This design was run with a modified .lib file in place of the original IHP SG13G2 PDK's. Gate delays, capacitances and power were changed (see the excerpt below), so these are not the results of the original IHP SG13G2. The PDK's .lef, .gds and wire RC files are unchanged.

### config.mk
export PLATFORM = ihp-sg13g2
export DESIGN_NAME = ahb_apb_master_arb
export DESIGN_NICKNAME = d
export VERILOG_FILES = /design/src/rtl/ahb_apb_master_arb_pkg.sv /design/src/rtl/ahb_default_slave.sv /design/src/rtl/ahb_apb_master_arb.sv
export SDC_FILE = /design/constraint.sdc
export NUM_CORES = 1
export LEC_CHECK = 0
export BUFFER_PORTS_ARGS = -buffer_cell sg13g2_buf_1
export CELL_PAD_IN_SITES_DETAIL_PLACEMENT = 0
export CELL_PAD_IN_SITES_GLOBAL_PLACEMENT = 1
export CORE_AREA = 24 24 129 132
export CTS_CLUSTER_SIZE = 4
export DETAILED_ROUTE_END_ITERATION = 16
export DIE_AREA = 0 0 153 156
export LIB_FILES = /design/modified/sg13g2_stdcell_typ_1p20V_25C.lib
export PLACE_DENSITY = 0.85
export SLEW_MARGIN = 40
export SYNTH_ARGS = -nofsm -noshare
export SYNTH_HDL_FRONTEND = slang
export SYNTH_HIERARCHICAL = 1
export SYNTH_SLANG_ARGS = --single-unit
### constraint.sdc
create_clock -name Hclk -period 0.97 [get_ports Hclk]
set_input_delay 0 -clock Hclk [delete_from_list [all_inputs] [get_ports Hclk]]
set_output_delay 0 -clock Hclk [all_outputs]
set_load 0.02 [all_outputs]
### src/rtl/ahb_apb_master_arb_pkg.sv
// Shared encodings for the two-master AHB-lite arbiter in front of the APB bridge.
// Transfer types, responses, arbiter owner and error-response state codes.
package ahb_apb_master_arb_pkg;

  localparam logic [1:0] HTRANS_IDLE   = 2'b00;
  localparam logic [1:0] HTRANS_BUSY   = 2'b01;
  localparam logic [1:0] HTRANS_NONSEQ = 2'b10;
  localparam logic [1:0] HTRANS_SEQ    = 2'b11;

  localparam logic [1:0] HRESP_OKAY  = 2'b00;
  localparam logic [1:0] HRESP_ERROR = 2'b01;

  localparam logic OWN_M0 = 1'b0;
  localparam logic OWN_M1 = 1'b1;

  localparam logic [1:0] ERR_IDLE = 2'b00;
  localparam logic [1:0] ERR_1    = 2'b01;
  localparam logic [1:0] ERR_2    = 2'b10;

  function automatic logic addr_hit(input logic [31:0] addr,
                                    input logic [31:0] base,
                                    input logic [31:0] mask);
    return ((addr & mask) == base);
  endfunction

endpackage

### src/rtl/ahb_default_slave.sv
// Local default slave: two-cycle ERROR response for out-of-window transfers and
// the shared Hready/Hresp mux between the error responder and the bridge.
module ahb_default_slave
  import ahb_apb_master_arb_pkg::*;
(
  input  logic       clk,
  input  logic       rst_n,
  input  logic       dsel_err,
  input  logic       dsel_bridge,
  input  logic       miss_addr,
  input  logic       bridge_ready,
  input  logic [1:0] bridge_resp,
  output logic       ready,
  output logic [1:0] resp,
  output logic       err_busy
);

  logic [1:0] err_state_r;
  logic [1:0] err_next_s;
  logic       accept_miss_s;

  assign accept_miss_s = ready & miss_addr;
  assign err_busy      = (err_state_r == ERR_1);

  // Shared ready/response seen by both masters
  always_comb begin
    ready = 1'b1;
    resp  = HRESP_OKAY;
    if (dsel_err) begin
      case (err_state_r)
        ERR_1: begin
          ready = 1'b0;
          resp  = HRESP_ERROR;
        end
        ERR_2: begin
          ready = 1'b1;
          resp  = HRESP_ERROR;
        end
        default: begin
          ready = 1'b1;
          resp  = HRESP_OKAY;
        end
      endcase
    end else if (dsel_bridge) begin
      ready = bridge_ready;
      resp  = bridge_resp;
    end else begin
      ready = 1'b1;
      resp  = HRESP_OKAY;
    end
  end

  // Error FSM next state; a miss accepted during ERR_2 re-enters ERR_1 directly
  always_comb begin
    err_next_s = ERR_IDLE;
    case (err_state_r)
      ERR_IDLE: err_next_s = accept_miss_s ? ERR_1 : ERR_IDLE;
      ERR_1:    err_next_s = ERR_2;
      ERR_2:    err_next_s = accept_miss_s ? ERR_1 : ERR_IDLE;
      default:  err_next_s = ERR_IDLE;
    endcase
  end

  // Error FSM state register
  always_ff @(posedge clk or negedge rst_n) begin
    if (!rst_n) begin
      err_state_r <= ERR_IDLE;
    end else begin
      err_state_r <= err_next_s;
    end
  end

endmodule

### src/rtl/ahb_apb_master_arb.sv
// Two-master AHB-lite round-robin arbiter and bridge-window decoder.
// Optional bus locking is compiled in with the ARB_LOCK_EN macro.
module ahb_apb_master_arb
  import ahb_apb_master_arb_pkg::*;
#(
  parameter logic [31:0] BRIDGE_BASE = 32'h0000_0000,
  parameter logic [31:0] BRIDGE_MASK = 32'hFFFF_0000
) (
  input  logic        Hclk,
  input  logic        Hrstn,
  input  logic        Hbusreq_m0,
  input  logic        Hbusreq_m1,
  input  logic [1:0]  Htrans_m0,
  input  logic [1:0]  Htrans_m1,
  input  logic [31:0] Haddr_m0,
  input  logic [31:0] Haddr_m1,
  input  logic        Hwrite_m0,
  input  logic        Hwrite_m1,
  input  logic [31:0] Hwdata_m0,
  input  logic [31:0] Hwdata_m1,
`ifdef ARB_LOCK_EN
  input  logic        Hlock_m0,
  input  logic        Hlock_m1,
`endif
  output logic        Hgrant_m0,
  output logic        Hgrant_m1,
  output logic        Hmaster,
  output logic [1:0]  Htrans,
  output logic [31:0] Haddr,
  output logic        Hwrite,
  output logic [31:0] Hwdata,
  output logic        Hsel_APB,
  input  logic        Hready_out,
  input  logic [1:0]  Hresp_in,
  output logic        Hready,
  output logic [1:0]  Hresp
);

  logic       owner_r;
  logic       ptr_r;
  logic       downer_r;
  logic       dsel_bridge_r;
  logic       dsel_err_r;
  logic [1:0] htrans_s;
  logic       own_req_s;
  logic       other_req_s;
  logic       own_free_s;
  logic       hit_s;
  logic       miss_s;
  logic       handover_s;
  logic       lock_block_s;
  logic       ready_s;
  logic       err_busy_s;

  // Address-phase mux by current owner
  always_comb begin
    htrans_s    = Htrans_m0;
    Haddr       = Haddr_m0;
    Hwrite      = Hwrite_m0;
    own_req_s   = Hbusreq_m0;
    other_req_s = Hbusreq_m1;
    if (owner_r == OWN_M1) begin
      htrans_s    = Htrans_m1;
      Haddr       = Haddr_m1;
      Hwrite      = Hwrite_m1;
      own_req_s   = Hbusreq_m1;
      other_req_s = Hbusreq_m0;
    end else begin
      htrans_s    = Htrans_m0;
      Haddr       = Haddr_m0;
      Hwrite      = Hwrite_m0;
      own_req_s   = Hbusreq_m0;
      other_req_s = Hbusreq_m1;
    end
  end

  // Write data follows whoever owned the previous accepted address phase
  always_comb begin
    Hwdata = Hwdata_m0;
    if (downer_r == OWN_M1) begin
      Hwdata = Hwdata_m1;
    end else begin
      Hwdata = Hwdata_m0;
    end
  end

  assign Htrans    = htrans_s;
  assign Hmaster   = owner_r;
  assign Hgrant_m0 = (owner_r == OWN_M0);
  assign Hgrant_m1 = (owner_r == OWN_M1);
  assign hit_s     = addr_hit(Haddr, BRIDGE_BASE, BRIDGE_MASK);
  assign miss_s    = htrans_s[1] & ~hit_s;
  assign Hsel_APB  = htrans_s[1] & hit_s & ~err_busy_s;
  assign Hready    = ready_s;

  // A burst in progress (SEQ/BUSY) is never broken; a requesting owner keeps the bus until IDLE
  assign own_free_s = (htrans_s == HTRANS_IDLE) ||
                      (!own_req_s && (htrans_s != HTRANS_SEQ) && (htrans_s != HTRANS_BUSY));
  assign handover_s = ready_s & own_free_s & other_req_s & ~lock_block_s;

`ifdef ARB_LOCK_EN
  logic lock_r;
  logic own_lock_s;

  assign own_lock_s   = (owner_r == OWN_M1) ? Hlock_m1 : Hlock_m0;
  assign lock_block_s = lock_r | (own_lock_s & (htrans_s == HTRANS_NONSEQ));

  // Lock is captured with a locked NONSEQ and released by an unlocked IDLE
  always_ff @(posedge Hclk or negedge Hrstn) begin
    if (!Hrstn) begin
      lock_r <= 1'b0;
    end else if (ready_s) begin
      if (handover_s) begin
        lock_r <= 1'b0;
      end else if (own_lock_s && (htrans_s == HTRANS_NONSEQ)) begin
        lock_r <= 1'b1;
      end else if (!own_lock_s && (htrans_s == HTRANS_IDLE)) begin
        lock_r <= 1'b0;
      end
    end
  end
`else
  assign lock_block_s = 1'b0;
`endif

  // Owner and round-robin pointer; both frozen while Hready is low
  always_ff @(posedge Hclk or negedge Hrstn) begin
    if (!Hrstn) begin
      owner_r <= OWN_M0;
      ptr_r   <= OWN_M1;
    end else if (handover_s) begin
      owner_r <= ptr_r;
      ptr_r   <= owner_r;
    end
  end

  // Data-phase tracking registers
  always_ff @(posedge Hclk or negedge Hrstn) begin
    if (!Hrstn) begin
      downer_r      <= OWN_M0;
      dsel_bridge_r <= 1'b0;
      dsel_err_r    <= 1'b0;
    end else if (ready_s) begin
      downer_r      <= owner_r;
      dsel_bridge_r <= htrans_s[1] & hit_s;
      dsel_err_r    <= miss_s;
    end
  end

  ahb_default_slave u_default_slave (
    .clk          (Hclk),
    .rst_n        (Hrstn),
    .dsel_err     (dsel_err_r),
    .dsel_bridge  (dsel_bridge_r),
    .miss_addr    (miss_s),
    .bridge_ready (Hready_out),
    .bridge_resp  (Hresp_in),
    .ready        (ready_s),
    .resp         (Hresp),
    .err_busy     (err_busy_s)
  );

endmodule

### ihp-sg13g2_excerpts/config.mk
# From ihp-sg13g2/config.mk (excerpt)
# The design's config.mk overrides what is set with ?=.
export DONT_USE_CELLS += \
sg13g2_lgcp_1 \
sg13g2_sighold \
sg13g2_slgcp_1 \
sg13g2_dfrbp_2
export MIN_ROUTING_LAYER    ?= Metal2
export MAX_ROUTING_LAYER    ?= Metal5
### ihp-sg13g2_excerpts/tech.lef
# From ihp-sg13g2/lef/sg13g2_tech.lef (excerpt)
LAYER Metal1
  TYPE ROUTING ;
  DIRECTION HORIZONTAL ;
  PITCH 0.42 ;
  WIDTH 0.16 ;
END Metal1
LAYER Metal2
  TYPE ROUTING ;
  DIRECTION VERTICAL ;
  PITCH 0.48 ;
  WIDTH 0.20 ;
END Metal2
LAYER Metal3
  TYPE ROUTING ;
  DIRECTION HORIZONTAL ;
  PITCH 0.42 ;
  WIDTH 0.20 ;
END Metal3
LAYER Metal4
  TYPE ROUTING ;
  DIRECTION VERTICAL ;
  PITCH 0.48 ;
  WIDTH 0.20 ;
END Metal4
LAYER Metal5
  TYPE ROUTING ;
  DIRECTION HORIZONTAL ;
  PITCH 0.42 ;
  WIDTH 0.20 ;
END Metal5
# From ihp-sg13g2/lef/sg13g2_stdcell.lef (excerpt)
SITE CoreSite
  CLASS CORE ;
  SIZE 0.48 BY 3.78 ;
END CoreSite
### ihp-sg13g2_excerpts/setRC.tcl
# From ihp-sg13g2/setRC.tcl (excerpt)
# kohm/um and pF/um, for estimates until the routed wires are extracted.
set_layer_rc -layer Metal2 -resistance 2.53519E-03 -capacitance 1.69121E-04
set_layer_rc -layer Metal3 -resistance 1.54329E-03 -capacitance 1.82832E-04
set_layer_rc -layer Metal4 -resistance 6.31424E-04 -capacitance 1.66454E-04
set_layer_rc -layer Metal5 -resistance 6.84051E-04 -capacitance 8.57431E-05
set_wire_rc -signal -resistance 2.07259E-03 -capacitance 1.73072E-04
set_wire_rc -clock -resistance 2.48603E-03 -capacitance 1.44812E-04
### ihp-sg13g2_excerpts/modified/cells.lib
/* Modified .lib (not the original IHP SG13G2 values) */
/* An excerpt, not the whole library; the values are the modified ones that the flow read. It holds,
   for a selection of cell families, the type with the most instances after synthesis (run 1). Some
   cells of the worst setup path after synthesis (run 1) are included. Delay tables are given for
   some arcs of that path, cut to the rows and columns near its slews and loads. Where several
   tables fit an arc's edges, the slowest sets its delay; tables that set no delay on this path are
   left out. The other tables are samples, cut to their first index points. Other cells, attributes
   and tables are omitted. */
/* /design/modified/sg13g2_stdcell_typ_1p20V_25C.lib (modified) */
library (sg13g2_stdcell_typ_1p20V_25C) {
  delay_model : table_lookup;
  capacitive_load_unit (1,pf);
  leakage_power_unit : "1pW";
  time_unit : "1ns";
  voltage_unit : "1V";
  nom_voltage : 1.2;
  power_lut_template (POWER_7x7ds1) {
    variable_1 : input_transition_time;
    variable_2 : total_output_net_capacitance;
  }
  lu_table_template (TIMING_DELAY_7x7ds1) {
    variable_1 : input_net_transition;
    variable_2 : total_output_net_capacitance;
  }
  power_lut_template (passive_POWER_7x1ds1) {
    variable_1 : input_transition_time;
  }
  cell (sg13g2_a21oi_1) {
    area : 9.072;
    cell_leakage_power : 145.386;
    pin (Y) {
      direction : "output";
      function : "!((A1*A2)+B1)";
      max_capacitance : 0.3;
      timing () {
        related_pin : "A2";
        timing_sense : negative_unate;
        timing_type : combinational;
        cell_fall (TIMING_DELAY_7x7ds1) {
          index_1 ("0.0186, 0.0966");
          index_2 ("0.001, 0.0234");
          values ( \
            "0.0459127, 0.145155", \
            "0.0761515, 0.184362" \
          );
        }
      }
      timing () {
        related_pin : "B1";
        timing_sense : negative_unate;
        timing_type : combinational;
        when : "(A1 * !A2)";
        cell_rise (TIMING_DELAY_7x7ds1) {
          index_1 ("0.0186, 0.0966, 0.174");
          index_2 ("0.001, 0.0234");
          values ( \
            "0.0464644, 0.186776", \
            "0.0750479, 0.223775", \
            "0.0924659, 0.259059" \
          );
        }
      }
    }
    pin (A1) {
      direction : "input";
      capacitance : 0.00301392;
    }
    pin (A2) {
      direction : "input";
      capacitance : 0.00304949;
    }
    pin (B1) {
      direction : "input";
      capacitance : 0.00287829;
    }
  }
  cell (sg13g2_a22oi_1) {
    area : 10.8486;
    pin (Y) {
      direction : "output";
      function : "!((A1*A2)+(B1*B2))";
      max_capacitance : 0.3;
      timing () {
        related_pin : "A2";
        timing_sense : negative_unate;
        timing_type : combinational;
        when : "(A1 * B1)";
        cell_rise (TIMING_DELAY_7x7ds1) {
          index_1 ("0.0186, 0.0966");
          index_2 ("0.001, 0.0234, 0.039");
          values ( \
            "0.064461, 0.201779, 0.295724", \
            "0.0960091, 0.237249, 0.331775" \
          );
        }
      }
    }
    pin (A1) {
      direction : "input";
      capacitance : 0.00310361;
    }
    pin (A2) {
      direction : "input";
      capacitance : 0.00309569;
    }
    pin (B1) {
      direction : "input";
      capacitance : 0.00303787;
    }
    pin (B2) {
      direction : "input";
      capacitance : 0.00301539;
    }
  }
  cell (sg13g2_and2_1) {
    area : 9.072;
    cell_leakage_power : 148.619;
    pin (X) {
      direction : "output";
      function : "(A*B)";
      max_capacitance : 0.3;
      timing () {
        related_pin : "A";
        timing_sense : positive_unate;
        timing_type : combinational;
        cell_rise (TIMING_DELAY_7x7ds1) {
          index_1 ("0.0186, 0.0966, 0.174");
          index_2 ("0.001, 0.0234");
          values ( \
            "0.0404415, 0.0824", \
            "0.0600772, 0.102629", \
            "0.0729627, 0.116019" \
          );
        }
      }
    }
    pin (A) {
      direction : "input";
      capacitance : 0.00294937;
    }
    pin (B) {
      direction : "input";
      capacitance : 0.0029419;
    }
  }
  cell (sg13g2_buf_2) {
    area : 9.072;
    cell_leakage_power : 174.283;
    pin (X) {
      direction : "output";
      function : "A";
      max_capacitance : 0.6;
      timing () {
        related_pin : "A";
        timing_sense : positive_unate;
        timing_type : combinational;
        cell_rise (TIMING_DELAY_7x7ds1) {
          index_1 ("0.0186, 0.0966");
          index_2 ("0.001, 0.0468, 0.078");
          values ( \
            "0.0409299, 0.0921275, 0.124076", \
            "0.0682611, 0.120248, 0.152161" \
          );
        }
      }
    }
    pin (A) {
      direction : "input";
      capacitance : 0.00277642;
    }
  }
  cell (sg13g2_dfrbpq_1) {
    area : 48.9888;
    cell_leakage_power : 479.885;
    pin (Q) {
      direction : "output";
      function : "IQ";
      max_capacitance : 0.3;
      timing () {
        related_pin : "CLK";
        timing_sense : non_unate;
        timing_type : rising_edge;
        cell_fall (TIMING_DELAY_7x7ds1) {
          index_1 ("0.0186, 0.0966");
          index_2 ("0.001, 0.0234, 0.039");
          values ( \
            "0.120342, 0.163112, 0.19011", \
            "0.149677, 0.192545, 0.21965" \
          );
        }
      }
    }
    pin (CLK) {
      direction : "input";
      capacitance : 0.00216035;
      internal_power () {
        rise_power (passive_POWER_7x1ds1) {
          index_1 ("0.0186, 0.0966, 0.174");
          values ( \
            "0.00983165, 0.00948784, 0.00951134" \
          );
        }
      }
    }
    pin (D) {
      direction : "input";
      capacitance : 0.0011073;
    }
    pin (RESET_B) {
      direction : "input";
      capacitance : 0.00396759;
    }
    ff (IQ,IQN) {
      clear : "RESET_B'";
      clocked_on : "CLK";
      next_state : "D";
    }
  }
  cell (sg13g2_inv_1) {
    area : 5.4432;
    cell_leakage_power : 76.2339;
    pin (Y) {
      direction : "output";
      function : "!(A)";
      max_capacitance : 0.3;
      timing () {
        related_pin : "A";
        timing_sense : negative_unate;
        timing_type : combinational;
        cell_fall (TIMING_DELAY_7x7ds1) {
          index_1 ("0.0966, 0.174, 0.3294");
          index_2 ("0.001, 0.0234");
          values ( \
            "0.0261916, 0.077781", \
            "0.0332685, 0.100251", \
            "0.0422189, 0.133874" \
          );
        }
      }
    }
    pin (A) {
      direction : "input";
      capacitance : 0.00318287;
    }
  }
  cell (sg13g2_mux2_1) {
    area : 18.144;
    cell_leakage_power : 177.364;
    pin (X) {
      direction : "output";
      function : "(!S*A0)+(S*A1)";
      max_capacitance : 0.3;
      timing () {
        related_pin : "A0";
        timing_sense : positive_unate;
        timing_type : combinational;
        cell_rise (TIMING_DELAY_7x7ds1) {
          index_1 ("0.0186, 0.0966, 0.174");
          index_2 ("0.001, 0.0234");
          values ( \
            "0.0692086, 0.131073", \
            "0.100319, 0.162475", \
            "0.121489, 0.184428" \
          );
        }
      }
      internal_power () {
        related_pin : "S";
        rise_power (POWER_7x7ds1) {
          index_1 ("0.0186, 0.0966, 0.174");
          index_2 ("0.001, 0.0234, 0.039");
          values ( \
            "0.0061722, 0.00643101, 0.00644971", \
            "0.00611009, 0.00635578, 0.00639549", \
            "0.00608888, 0.00628642, 0.0063283" \
          );
        }
      }
    }
    pin (A0) {
      direction : "input";
      capacitance : 0.00283616;
    }
    pin (A1) {
      direction : "input";
      capacitance : 0.0029423;
    }
    pin (S) {
      direction : "input";
      capacitance : 0.00515132;
    }
  }
  cell (sg13g2_nand2_1) {
    area : 7.2576;
    cell_leakage_power : 68.2463;
    pin (Y) {
      direction : "output";
      function : "!(A*B)";
      max_capacitance : 0.3;
      timing () {
        related_pin : "A";
        timing_sense : negative_unate;
        timing_type : combinational;
        cell_rise (TIMING_DELAY_7x7ds1) {
          index_1 ("0.0186, 0.0966, 0.174");
          index_2 ("0.001, 0.0234");
          values ( \
            "0.0229452, 0.0877289", \
            "0.0441427, 0.130808", \
            "0.0547211, 0.164941" \
          );
        }
      }
    }
    pin (A) {
      direction : "input";
      capacitance : 0.00268391;
    }
    pin (B) {
      direction : "input";
      capacitance : 0.00276965;
    }
  }
  cell (sg13g2_nor2b_2) {
    area : 12.7008;
    pin (Y) {
      direction : "output";
      function : "!(A+!B_N)";
      max_capacitance : 0.6;
      timing () {
        related_pin : "B_N";
        timing_sense : positive_unate;
        timing_type : combinational;
        cell_fall (TIMING_DELAY_7x7ds1) {
          index_1 ("0.0186, 0.0966");
          index_2 ("0.001, 0.0468, 0.078");
          values ( \
            "0.0553392, 0.102524, 0.131066", \
            "0.0844036, 0.132417, 0.161013" \
          );
        }
      }
    }
    pin (A) {
      direction : "input";
      capacitance : 0.00465075;
    }
    pin (B_N) {
      direction : "input";
      capacitance : 0.00219799;
    }
  }
  cell (sg13g2_nor4_2) {
    area : 21.7728;
    cell_leakage_power : 235.451;
    pin (Y) {
      direction : "output";
      function : "!(A+B+C+D)";
      max_capacitance : 0.6;
      timing () {
        related_pin : "B";
        timing_sense : negative_unate;
        timing_type : combinational;
        cell_rise (TIMING_DELAY_7x7ds1) {
          index_1 ("0.0186, 0.0966");
          index_2 ("0.001, 0.0468");
          values ( \
            "0.0840576, 0.301155", \
            "0.1041, 0.322247" \
          );
        }
      }
      internal_power () {
        related_pin : "D";
        rise_power (POWER_7x7ds1) {
          index_1 ("0.0186, 0.0966, 0.174");
          index_2 ("0.001, 0.0468, 0.078");
          values ( \
            "0.00484205, 0.00526451, 0.00525423", \
            "0.0046319, 0.00494944, 0.00500173", \
            "0.00480695, 0.00485769, 0.00490438" \
          );
        }
      }
    }
    pin (A) {
      direction : "input";
      capacitance : 0.00472228;
    }
    pin (B) {
      direction : "input";
      capacitance : 0.00468807;
    }
    pin (C) {
      direction : "input";
      capacitance : 0.00465109;
    }
    pin (D) {
      direction : "input";
      capacitance : 0.00453786;
    }
  }
  cell (sg13g2_o21ai_1) {
    area : 9.072;
    cell_leakage_power : 132.972;
    pin (Y) {
      direction : "output";
      function : "!((A1+A2)*B1)";
      max_capacitance : 0.3;
      timing () {
        related_pin : "A1";
        timing_sense : negative_unate;
        timing_type : combinational;
        cell_rise (TIMING_DELAY_7x7ds1) {
          index_1 ("0.0186, 0.0966");
          index_2 ("0.001, 0.0234");
          values ( \
            "0.0394365, 0.13194", \
            "0.0562555, 0.151059" \
          );
        }
      }
    }
    pin (A1) {
      direction : "input";
      capacitance : 0.0032704;
    }
    pin (A2) {
      direction : "input";
      capacitance : 0.00324038;
    }
    pin (B1) {
      direction : "input";
      capacitance : 0.00311334;
    }
  }
  cell (sg13g2_xnor2_1) {
    area : 14.5152;
    cell_leakage_power : 212.296;
    pin (Y) {
      direction : "output";
      function : "!(A^B)";
      max_capacitance : 0.3;
      timing () {
        related_pin : "A";
        timing_sense : non_unate;
        timing_type : combinational;
        cell_rise (TIMING_DELAY_7x7ds1) {
          index_1 ("0.0186, 0.0966, 0.174");
          index_2 ("0.001, 0.0234, 0.039");
          values ( \
            "0.0582038, 0.199464, 0.295691", \
            "0.0876734, 0.233884, 0.330501", \
            "0.105981, 0.263613, 0.361064" \
          );
        }
      }
    }
    pin (A) {
      direction : "input";
      capacitance : 0.00550935;
    }
    pin (B) {
      direction : "input";
      capacitance : 0.00498654;
    }
  }
}
# results with the modified .lib
Word-level counts from Yosys, hierarchy flattened
Cells that the tools add are included.
{ "word_totals": {"ff_bits": 7, "wordCells": 42, "out_inout_bits": 74, "inputBits": 141} }
{ "op_classes": {"n_eq_ne": 4, "reduce_logical": 9, "bitwise_logic": 9, "mux": 14} }
{ "ops": {"columns": ["cell", "n"], "rows": [
  ["two-way mux 32 bit", 2],
  ["zero test 32 bit", 1],
  ["two-way mux 1 bit", 8],
  ["AND 1 bit", 6],
  ["two-way mux 2 bit", 3],
  ["zero test 2 bit", 2],
  ["case mux 2 bit (2 select lines)", 1],
  ["OR reduction 2 bit", 2],
  ["NOT 1 bit", 3],
  ["== test 2 x 1 -> 1 bit, second input constant", 1],
  ["== test 2 bit, second input constant", 1],
  ["logical AND 1 bit", 2],
  ["inequality test 2 x 1 -> 1 bit, second input constant", 1],
  ["inequality test 2 bit, second input constant", 1],
  ["zero test 1 bit", 1],
  ["logical OR 1 bit", 1]
]} }

Logic depth before layout (Yosys ltp)
Gate-level depths: netlist (run 1).
{ "depth": {"word_depth": 7, "ltp_mapped": 6} }

Cells and area by module
Netlist (run 1), hierarchy kept.
{ "modules_own_cells": {"columns": ["mod", "area_per_inst_um2", "seq_area_each_um2", "cells_each", "instances"], "rows": [
  ["ahb_apb_master_arb", 1939.6, 244.9, 120, 1],
  ["ahb_default_slave", 197.7, 98.0, 12, 1]
]} }

Worst setup path after synthesis (run 1)
No wires, ideal clock.
{ "synth_path": {"path_kind": "reg-to-reg", "from": "register u_default_slave.err_state_r[0]", "to": "register ptr_r", "slack_ns": 0.072, "setup_ns": 0.096, "stages_incl_launch_ff": 7, "period_less_slack_ns": 0.898, "path_buffers": 0, "required_ns": 0.874, "t_arrival_ns": 0.802, "cell_sequence": "dfrbpq_1 nor2b_2 a22oi_1 inv_1 nor4_2 a21oi_1 a21oi_1"} }
{ "synth_between": {"elab_chain_len": 5} }
{ "synth_rtl": {"columns": ["element", "line_no", "text"], "rows": [
  ["from (decl)", "ahb_default_slave.sv:18", "logic [1:0] err_state_r;"],
  ["from (signal assigned)", "ahb_default_slave.sv:69", "err_state_r <= err_next_s;"],
  ["== test 2 x 1 -> 1 bit", null, null],
  ["net err_busy_s", "ahb_apb_master_arb.sv:53", "logic err_busy_s;"],
  ["two-way mux 1 bit", "ahb_default_slave.sv:30", "case (err_state_r)"],
  ["two-way mux 1 bit", "ahb_default_slave.sv:29", "if (dsel_err) begin"],
  ["net Hready", "ahb_apb_master_arb.sv:35", "output logic Hready,"],
  ["AND 1 bit (2 in series)", "ahb_apb_master_arb.sv:99", "assign handover_s = ready_s & own_free_s & other_req_s & ~lock_block_s;"],
  ["to (signal assigned)", "ahb_apb_master_arb.sv:133", "ptr_r <= owner_r;"],
  ["to (decl)", "ahb_apb_master_arb.sv:40", "logic ptr_r;"]
]} }
The timed path passes the listed nets, and every way through them passes these cells.
A chain may end at the register's enable or synchronous reset.

Final worst setup path (run 1)
{ "layout_path": {"from": "register owner_r, in the netlist Hgrant_m1", "to": "output Hsel_APB"} }
{ "layout_between": {"elab_chain_len": 4} }
{ "layout_rtl": {"columns": ["element", "line_no", "text"], "rows": [
  ["from (decl)", "ahb_apb_master_arb.sv:39", "logic owner_r;"],
  ["from (signal assigned)", "ahb_apb_master_arb.sv:132", "owner_r <= ptr_r;"],
  ["two-way mux 32 bit", "ahb_apb_master_arb.sv:62", "if (owner_r == OWN_M1) begin"],
  ["zero test 32 bit", "ahb_apb_master_arb_pkg.sv:23", "return ((addr & mask) == base);"],
  ["AND 1 bit * (2 in series)", "ahb_apb_master_arb.sv:93", "assign Hsel_APB = htrans_s[1] & hit_s & ~err_busy_s;"],
  ["to (decl)", "ahb_apb_master_arb.sv:32", "output logic Hsel_APB,"]
]} }
Mark *: on every way between the ends. The rest lies on a longest branch, timed or not.

The excerpt's cells in the synthesized netlist (run 1)
{ "synth_cell_usage": {"columns": ["cell_type", "n", "area_um2"], "rows": [
  ["mux2_1", 66, 1197.5],
  ["dfrbpq_1", 7, 342.9],
  ["a21oi_1", 7, 63.5],
  ["inv_1", 6, 32.7],
  ["nor4_2", 5, 108.9],
  ["buf_2", 5, 45.4],
  ["o21ai_1", 5, 45.4],
  ["and2_1", 3, 27.2],
  ["nand2_1", 3, 21.8],
  ["a22oi_1", 2, 21.7],
  ["xnor2_1", 1, 14.5],
  ["nor2b_2", 1, 12.7],
  ["types not in the excerpt (10)", 21, 203.2],
  ["total", 132, 2137.3]
]} }

Worst setup path after synthesis (run 1), arc by arc
No wires, ideal clock.
{ "synth_path_start": {"path_kind": "reg-to-reg", "launch_clk_at_ns": 0.0000} }
{ "synth_path_arcs": {"columns": ["cell_type", "pins", "edges", "input_transition_ns", "fanout", "output_load_pF", "arc_delay_ns", "out_arrival_ns"], "rows": [
  ["dfrbpq_1", "CLK to Q", "rise to fall", 0.0000, 3, 0.0097, 0.1299, 0.1299],
  ["nor2b_2", "B_N to Y", "fall to fall", 0.0308, 3, 0.0089, 0.0681, 0.1980],
  ["a22oi_1", "A2 to Y", "fall to rise", 0.0252, 4, 0.0312, 0.2516, 0.4496],
  ["inv_1", "A to Y", "rise to fall", 0.3089, 4, 0.0125, 0.0864, 0.5360],
  ["nor4_2", "B to Y", "fall to rise", 0.0638, 2, 0.0065, 0.1219, 0.6579],
  ["a21oi_1", "A2 to Y", "rise to fall", 0.0962, 1, 0.0028, 0.0847, 0.7426],
  ["a21oi_1", "B1 to Y", "fall to rise", 0.0520, 1, 0.0011, 0.0594, 0.8020]
]} }
{ "synth_path_end": {"t_arrival_ns": 0.8020, "required_ns": 0.8736, "slack_ns": 0.0716} }

# results with the modified .lib
==> impl_metrics.json, run 1 <==
{
  "clk_pin_slew_ps": 20,
  "stdcell_area_sq_um": 3772,
  "regArea_sq_um": 344.7,
  "worst_setup_path_start_kind": "flip-flop",
  "grt_overflow_total": 0,
  "final_cell_mix": "buf_1, mux2_1, a21oi_1, inv_1, dfrbpq_1",
  "synth_area_sq_um": 2137,
  "vdd_drop_max_mv": 2.336,
  "clock_sinks": 7,
  "min_period_ps": 877.7,
  "hold_violations": 0,
  "power_leakage_nw": 396.5,
  "post_dp_cell_area_sq_um": 3710,
  "die_y_um": 156,
  "finalSetupViolCount": 0,
  "drv_slew": 0,
  "r2r_start": "u_default_slave/err_state_r[0]",
  "antenna_found_initial": 0,
  "final_common_cell": "buf_1",
  "vias_per_cell": 4.885,
  "final_cell_count_no_fill": 355,
  "clock_path_buffers": 2,
  "synth_area_per_cell_sq_um": 16.19,
  "initial_core_util": 0.2001,
  "routedWlPerCell_um": 32.78,
  "critPathTopFamily": "compound AO/OA/AOI/OAI gates",
  "antenna_cells": 0,
  "metal2_length_um": 4615,
  "fin_crit_sh": 0.9049,
  "synth-seq-cells": 7,
  "wl_um": 11640,
  "slowest_stage": "dfrbpq_2",
  "yosys.area_share.xor_xnor": 0.006791,
  "top_layer": "Metal4",
  "muxShareOfSynthArea": 0.5696,
  "synth_comb_area_leader": "multiplexers",
  "synthCells": 132,
  "dr.pass1.iters": 4,
  "num_rows": 27,
  "crit_required_ps": 970,
  "vias": 1734,
  "drive_gt1_frac": 0.03662,
  "port_buffers": 214,
  "ctsHoldBuffers": 0,
  "startpoint": "Hgrant_m1",
  "end_kind": "primary output",
  "hpwl_um": 11010,
  "wl_metal4_um": 48,
  "max-cap-violations": 0,
  "holdCritStartpoint": "Hready_out",
  "syn_to_final_growth_pct": 76.49,
  "synth-compound-area-share": 0.06703,
  "tns_ps": 0,
  "yosys_warnings": 4,
  "status": "completed",
  "multi_input_area_sq_um": 1687,
  "grt_max_degree": 9,
  "syn_nets": 273,
  "fmax_mhz": 1139,
  "cp_cell_sequence": "buf_2 -> nor3_1 -> a22oi_1 -> a21o_1 -> nor3_2 -> buf_1",
  "core_sq_um": 10680,
  "grt_pass1_wl_um": 16110,
  "hold_ws_ps": 69.69,
  "numCtsBuffers": 3,
  "place_inst": 350,
  "metal3WireLength_um": 6971,
  "finalNetCount": 497,
  "insertion_delay_ps": 110,
  "drv_fanout": 0,
  "htreeDepth": 1,
  "nWellTaps": 0,
  "worstSetupPathType": "reg -> out",
  "grt_pass1_vias": 1955,
  "rsz0062_at_grt": "no",
  "p_total_mw": 0.9519,
  "synth-simple-area-share": 0.1460,
  "arrival_ps": 880,
  "dieArea_sq_um": 23870,
  "die_x_um": 153,
  "slew_headroom": 0.9356,
  "slowest_delay_ps": 170,
  "synth.distinct_cells": 22,
  "path_max_fanout": 8,
  "worstMarginPinSlew_ps": 161.4,
  "fillers": 724,
  "cts_tree": "built",
  "globalRouteTotalUtil": 0.06355,
  "drc": 0,
  "gp_congestion": 0.6500,
  "cp_num_buf_inv": 2,
  "fin_skew_ps": 1.045,
  "ioPinCount": 215,
  "power_density_nw_per_um2": 252.3,
  "ant_nets": 0,
  "ys_seq_area_frac": 0.1604,
  "cts_root_buffer": "buf_4",
  "drtIter0Drc": 49,
  "hold_path_class": "in -> reg"
}
report_power, final:
part / total (mW) / switching (mW) / internal [mW]
Clock: 0.176 / 0.0624 / 0.113
Combinational: 0.422 / 0.248 / 0.174
Sequential: 0.354 / 0.00674 / 0.348
Total: 0.952 / 0.317 / 0.635
final timing paths:
kind                                                       end  slack, ps  cells past startpoint
worst min-delay path            u_default_slave/err_state_r[0]         70                      3
max in group asynchronous                             downer_r        850                      1
worst max register to register                           ptr_r        180                      6
worst min register to register  u_default_slave/err_state_r[1]        210                      1
worst max-delay path                                  Hsel_APB         90                      6
min in group asynchronous       u_default_slave/err_state_r[0]        100                      1
cell families after synthesis:
| logic type | Yosys count |
|---|---|
| XOR/XNOR | 1 |
| AO/OA/AOI/OAI | 15 |
| AND/OR/NAND/NOR | 27 |
| multiplexers | 67 |
| flip-flops | 7 |
| buffers and inverters | 15 |
flip-flops by register name, indices dropped and copies added, names as in the netlist:
signal	count
downer_r	1
Hgrant_m1	1
u_default_slave/err_state_r	2
dsel_err_r	1
dsel_bridge_r	1
ptr_r	1
metal layers:
| metal | up-vias | GRT usage |
|---|---|---|
| Metal5 | - | 0 |
| Metal3 | 14 | 0.1303 |
| Metal1 | 941 | - |
| Metal4 | 0 | 0 |
| Metal2 | 779 | 0.1215 |
final cells by class:
| type | instances | share of cell area |
|---|---|---|
| clock buffers | 4 | 0.01347 |
| inverters | 6 | 0.008658 |
| multi-input cells | 110 | 0.4473 |
| flip-flops and latches | 7 | 0.09139 |
| repair buffers | 228 | 0.4392 |
synthesized netlist by cell type:
master | instances | area share
nor4_1 | 1 | 0.0051
nor2_1 | 4 | 0.014
mux2_2 | 1 | 0.0093
o21ai_1 | 5 | 0.021
nand4_1 | 2 | 0.010
a21oi_1 | 7 | 0.030
nand2b_1 | 1 | 0.0042
nand2_1 | 3 | 0.010
a22oi_1 | 2 | 0.010
xnor2_1 | 1 | 0.0068
nor4_2 | 5 | 0.051
and2_1 | 3 | 0.013
a21o_1 | 1 | 0.0059
mux2_1 | 66 | 0.56
inv_1 | 6 | 0.015
nor2b_2 | 1 | 0.0059
nor3_1 | 4 | 0.017
nor3_2 | 1 | 0.0076
buf_2 | 5 | 0.021
dfrbpq_1 | 7 | 0.16
buf_1 | 4 | 0.014
nor2b_1 | 2 | 0.0085
through the flow:
stage	util	setup slack, ps
finish	0.3532	92.28
global route	0.3532	18.11
CTS	0.3522	39.06
detailed placement	0.3474	131.2
global placement	0.3474	147.7
floorplan	-	71.61
timing repair:
| item | 4_1_cts | 5_1_grt |
|---|---|---|
| endpoints found under the setup margin | 0 | 6 |
| gates resized for setup | 0 | 2 |
| setup buffers | 0 | 1 |
worst reg2reg max path, delay by kind of cell, from the launching register on:
kind                   cells  stage delay (ps)
AO/OA/AOI/OAI              3              270
buffers and inverters      1               70
flip-flops                 1              150
AND/OR/NAND/NOR            2              210
(Power assumes the default switching activity.)
==> run 2, diff against run 1 <==
--- a/config.mk
+++ b/config.mk
@@ -13,7 +13,7 @@
 export DETAILED_ROUTE_END_ITERATION = 16
 export DIE_AREA = 0 0 153 156
 export LIB_FILES = /design/modified/sg13g2_stdcell_typ_1p20V_25C.lib
-export PLACE_DENSITY = 0.85
+export PLACE_DENSITY_LB_ADDON = 0.2
 export SLEW_MARGIN = 40
 export SYNTH_ARGS = -nofsm -noshare
 export SYNTH_HDL_FRONTEND = slang
# results with the modified .lib
==> impl_metrics.json, run 2 (same netlist as run 1, synthesis figures left out) <==
{
  "wl_um": 11360,
  "clock_path_buffers": 2,
  "metal3WireLength_um": 7919,
  "grt_overflow_total": 0,
  "regMostFlops": "u_default_slave/err_state_r",
  "drc": 0,
  "fmax_mhz": 1125,
  "grt_pass1_wl_um": 15380,
  "fin_crit_sh": 0.9164,
  "gp_congestion": 0.6565,
  "drtIter0Drc": 25,
  "final_common_cell": "buf_1",
  "status": "completed",
  "ant_nets": 0,
  "end_kind": "primary output",
  "worst_setup_path_start_kind": "flip-flop",
  "ioPinCount": 215,
  "grt_pass1_vias": 1896,
  "tns_ps": 0,
  "path_max_fanout": 8,
  "metal2_length_um": 3418,
  "arrival_ps": 890,
  "power_leakage_nw": 395.5,
  "dr.pass1.iters": 4,
  "rsz0062_at_grt": "no",
  "vdd_drop_max_mv": 0.7011,
  "drv_fanout": 0,
  "cts_root_buffer": "buf_4",
  "hold_path_class": "in -> reg",
  "routedWlPerCell_um": 32.09,
  "slew_headroom": 0.9302,
  "drv_slew": 0,
  "die_y_um": 156,
  "clock_sinks": 7,
  "vias_per_cell": 4.692,
  "p_total_mw": 0.9480,
  "fin_skew_ps": 0.2286,
  "wl_metal4_um": 22,
  "core_sq_um": 10680,
  "stdcell_area_sq_um": 3770,
  "final_cell_count_no_fill": 354,
  "dp_slack_ps": 78.82,
  "place_inst": 349,
  "final_cell_mix": "buf_1, mux2_1, dfrbpq_1, a21oi_1, inv_1",
  "largest_register_ff_count": 2,
  "numCtsBuffers": 3,
  "setup_ws_ps": 81.05,
  "cts_tree": "built",
  "max-cap-violations": 0,
  "finalSetupViolCount": 0,
  "clk_pin_slew_ps": 20,
  "num_rows": 27,
  "die_x_um": 153,
  "drive_gt1_frac": 0.04520,
  "syn_to_final_growth_pct": 76.40,
  "dieArea_sq_um": 23870,
  "min_period_ps": 888.9,
  "antenna_cells": 0,
  "hpwl_um": 10800,
  "htreeDepth": 1,
  "power_density_nw_per_um2": 251.4,
  "finalNetCount": 496,
  "worstMarginPinSlew_ps": 175.1,
  "ctsHoldBuffers": 0,
  "port_buffers": 214,
  "insertion_delay_ps": 110,
  "crit_required_ps": 970,
  "globalRouteTotalUtil": 0.06163,
  "nWellTaps": 0,
  "initial_core_util": 0.2001,
  "antenna_found_initial": 0,
  "worstSetupPathType": "reg -> out",
  "grt_max_degree": 9,
  "post_dp_cell_area_sq_um": 3709,
  "vias": 1661,
  "hold_violations": 0
}
-- run 2: cell types whose count changed in the layout (fill, tap and decap cells not counted) --
| cell | delta |
|---|---|
| buf_1 | -5 |
| dfrbpq_2 | -1 |
| buf_2 | +4 |
| dfrbpq_1 | +1 |
-- run 2: path summary, 6_finish.rpt --
| kind | endpoint | cells after the start | slack [ps] | start |
|---|---|---|---|---|
| min reg2reg | u_default_slave/err_state_r[1] | 1 | 210 | u_default_slave/err_state_r[1] |
| max reg2reg | ptr_r | 5 | 110 | Hgrant_m1 |
| max | Haddr[12] | 5 | 80 | Hgrant_m1 |
| max in group asynchronous | Hgrant_m1 | 1 | 850 | Hrstn |
| min in group asynchronous | u_default_slave/err_state_r[1] | 1 | 100 | Hrstn |
| min | u_default_slave/err_state_r[0] | 3 | 80 | Hready_out |
-- run 2: per-stage QoR --
| step | util | hold WS (ps) |
|---|---|---|
| after floorplan | - | 58.27 |
| after global placement | 0.3473 | 154.5 |
| after detailed placement | 0.3473 | 153.1 |
| after CTS | 0.3522 | 76.81 |
| after global routing | 0.3530 | 93.00 |
| final | 0.3530 | 76.45 |
-- run 2: area by class of cell --
| type | count | area (sq um) |
|---|---|---|
| fillers | 720 | 6909 |
| repair buffers | 227 | 1657 |
| inverters | 6 | 32.66 |
| clock buffers | 4 | 50.80 |
| multi-input cells | 110 | 1687 |
| flip-flops and latches | 7 | 342.9 |
-- run 2: metal layers --
layer / share of wire / track usage / vias to the layer above
Metal1: - / - / 939
Metal2: 0.30 / 0.08642 / 715
Metal5: 0 / 0 / -
Metal3: 0.70 / 0.1501 / 7
Metal4: 0.0019 / 0 / 0
-- run 2: what timing repair did --
| item | CTS | global route |
|---|---|---|
| pin swaps | 0 | 1 |
| setup buffers | 0 | 1 |
| resized for setup | 1 | 1 |
| endpoints found under the hold margin | 0 | 0 |
| endpoints found under the setup margin | 8 | 9 |
-- run 2: critical path, cell delays in order, from the launching register on --
cell,delay (ps)
dfrbpq_1,200
buf_2,120
buf_2,100
buf_2,110
mux2_1,160
buf_1,90
-- run 2: power breakdown --
group / internal (mW) / switching [mW]
sequential: 0.347 / 0.00636
clock: 0.113 / 0.0630
combinational: 0.174 / 0.244
total: 0.634 / 0.313
==> run 3, diff against run 2 <==
--- a/config.mk
+++ b/config.mk
@@ -5,6 +5,7 @@
 export SDC_FILE = /design/constraint.sdc
 export NUM_CORES = 1
 export LEC_CHECK = 0
+export ABC_CLOCK_PERIOD_IN_PS = 970
 export BUFFER_PORTS_ARGS = -buffer_cell sg13g2_buf_1
 export CELL_PAD_IN_SITES_DETAIL_PLACEMENT = 0
 export CELL_PAD_IN_SITES_GLOBAL_PLACEMENT = 1
@@ -12,6 +13,7 @@
 export CTS_CLUSTER_SIZE = 4
 export DETAILED_ROUTE_END_ITERATION = 16
 export DIE_AREA = 0 0 153 156
+export GPL_TIMING_DRIVEN = 0
 export LIB_FILES = /design/modified/sg13g2_stdcell_typ_1p20V_25C.lib
 export PLACE_DENSITY_LB_ADDON = 0.2
 export SLEW_MARGIN = 40
# results with the modified .lib
==> impl_metrics.json, run 3 (same netlist as run 1, synthesis figures left out) <==
{
  "cts_root_buffer": "buf_4",
  "antenna_found_initial": 0,
  "clk_pin_slew_ps": 20,
  "core_sq_um": 10680,
  "grt_pass1_wl_um": 16030,
  "cts_tree": "built",
  "vdd_drop_max_mv": 1.803,
  "slew_headroom": 0.9251,
  "insertion_delay_ps": 110,
  "end_kind": "primary output",
  "r2r_slack_ps": 130,
  "worst_setup_path_start_kind": "flip-flop",
  "htreeDepth": 1,
  "fmax_mhz": 1118,
  "r2r_cells": 7,
  "regMostFlops": "u_default_slave/err_state_r",
  "critPathTopFamily": "buffers and inverters",
  "drv_fanout": 0,
  "gp_congestion": 0.6420,
  "clock_sinks": 7,
  "finalNetCount": 505,
  "ant_nets": 0,
  "final_util": 0.3631,
  "status": "completed",
  "cp_cell_sequence": "buf_4 -> buf_2 -> buf_4 -> buf_2 -> buf_4 -> mux2_2 -> buf_2",
  "final_cell_count_no_fill": 363,
  "holdPathEnd": "u_default_slave/err_state_r[0]",
  "tns_ps": 0,
  "die_x_um": 153,
  "drv_slew": 0,
  "dp_slack_ps": -70.97,
  "grt_pass1_vias": 1951,
  "port_buffers": 214,
  "crit_required_ps": 970,
  "rsz0062_at_grt": "no",
  "largest_register_ff_count": 2,
  "dr.pass1.iters": 4,
  "finalSetupViolCount": 0,
  "hold_path_class": "in -> reg",
  "vias": 1718,
  "grt_overflow_total": 0,
  "place_inst": 354,
  "cp_num_buf_inv": 6,
  "nWellTaps": 0,
  "min_period_ps": 894.3,
  "clock_path_buffers": 2,
  "arrival_ps": 890,
  "reg2reg_to": "ptr_r",
  "final_common_cell": "buf_1",
  "ioPinCount": 215,
  "ctsHoldBuffers": 0,
  "dieArea_sq_um": 23870,
  "num_rows": 27,
  "worstSetupPathDepth": 7,
  "drtIter0Drc": 40,
  "slowest_delay_ps": 160,
  "p_total_mw": 0.9476,
  "power_leakage_nw": 392.7,
  "worstSetupPathType": "reg -> out",
  "globalRouteTotalUtil": 0.06375,
  "hold_violations": 0,
  "final_cell_mix": "buf_1, mux2_1, buf_2, buf_4",
  "min_path_cells": 3,
  "antenna_cells": 0,
  "max-cap-violations": 0,
  "initial_core_util": 0.2001,
  "path_max_fanout": 8,
  "drc": 0,
  "vias_per_cell": 4.733,
  "worstMarginPinSlew_ps": 187.8,
  "power_density_nw_per_um2": 244.4,
  "setup_ws_ps": 75.69,
  "holdCritStartpoint": "Hready_out",
  "grt_max_degree": 9,
  "hpwl_um": 11070,
  "drive_gt1_frac": 0.06612,
  "numCtsBuffers": 3,
  "wl_um": 11700,
  "die_y_um": 156,
  "fin_skew_ps": 1.051,
  "r2r_start": "dsel_err_r",
  "slowest_stage": "mux2_2",
  "fin_crit_sh": 0.9220,
  "syn_to_final_growth_pct": 81.41,
  "routedWlPerCell_um": 32.22
}
## run 3: cell count changes in the layout (fill, tap and decap cells not counted)
cell,change
buf_1,+1
buf_2,+3
buf_4,+5
## run 3: tightest hold or removal path, cell delays in order
cell,delay [ps]
buf_1,40
nor2_1,30
a21oi_1,60
## run 3: worst max-delay path by stage
stage | from | end | slack [ps]
2_1_floorplan | u_default_slave/err_state_r[0] | ptr_r | 70
3_3_place_gp | dsel_err_r | ptr_r | 40
3_5_place_dp | Hgrant_m1 | Haddr[25] | -70
4_1_cts | Hgrant_m1 | Haddr[25] | 6
5_1_grt | Hgrant_m1 | Hsel_APB | 2
6_report | Hgrant_m1 | Haddr[25] | 80
## run 3: layout make-up
type | instances | area, sq um
Timing Repair Buffer | 227 | 1689
Buffer | 9 | 74.39
Clock buffer | 4 | 50.80
Inverter | 6 | 32.66
Multi-Input combinational cell | 110 | 1687
Fill cell | 705 | 6802
Sequential cell | 7 | 342.9
## run 3: stage by stage
stage                     hold slack [ps]  area [sq um]
after global placement              154.6          3690
final                               69.89          3877
after detailed placement            154.8          3749
after floorplan                     58.27          2137
after CTS                           69.88          3819
after global routing                86.75          3877
## run 3: report_power, final
part           switching, mW  total (mW)  internal, mW
Sequential           0.00694       0.354         0.347
Combinational          0.244       0.421         0.176
Clock                 0.0591       0.173         0.113
Total                  0.311       0.948         0.637
## run 3: repair_timing
item / CTS / global route
gates resized for setup: 7 / 5
setup endpoints to repair: 25 / 25
pin swaps: 0 / 3
endpoints found under the hold margin: 0 / 0
setup buffers: 0 / 5
## run 3: per-layer routing
layer | up-vias | part of all wire | track usage | wire length [um]
Metal1 | 958 | - | - | -
Metal2 | 754 | 0.31 | 0.09568 | 3628
Metal3 | 6 | 0.69 | 0.1505 | 8051
Metal4 | 0 | 0.0015 | 0 | 18
Metal5 | - | 0 | 0 | 0
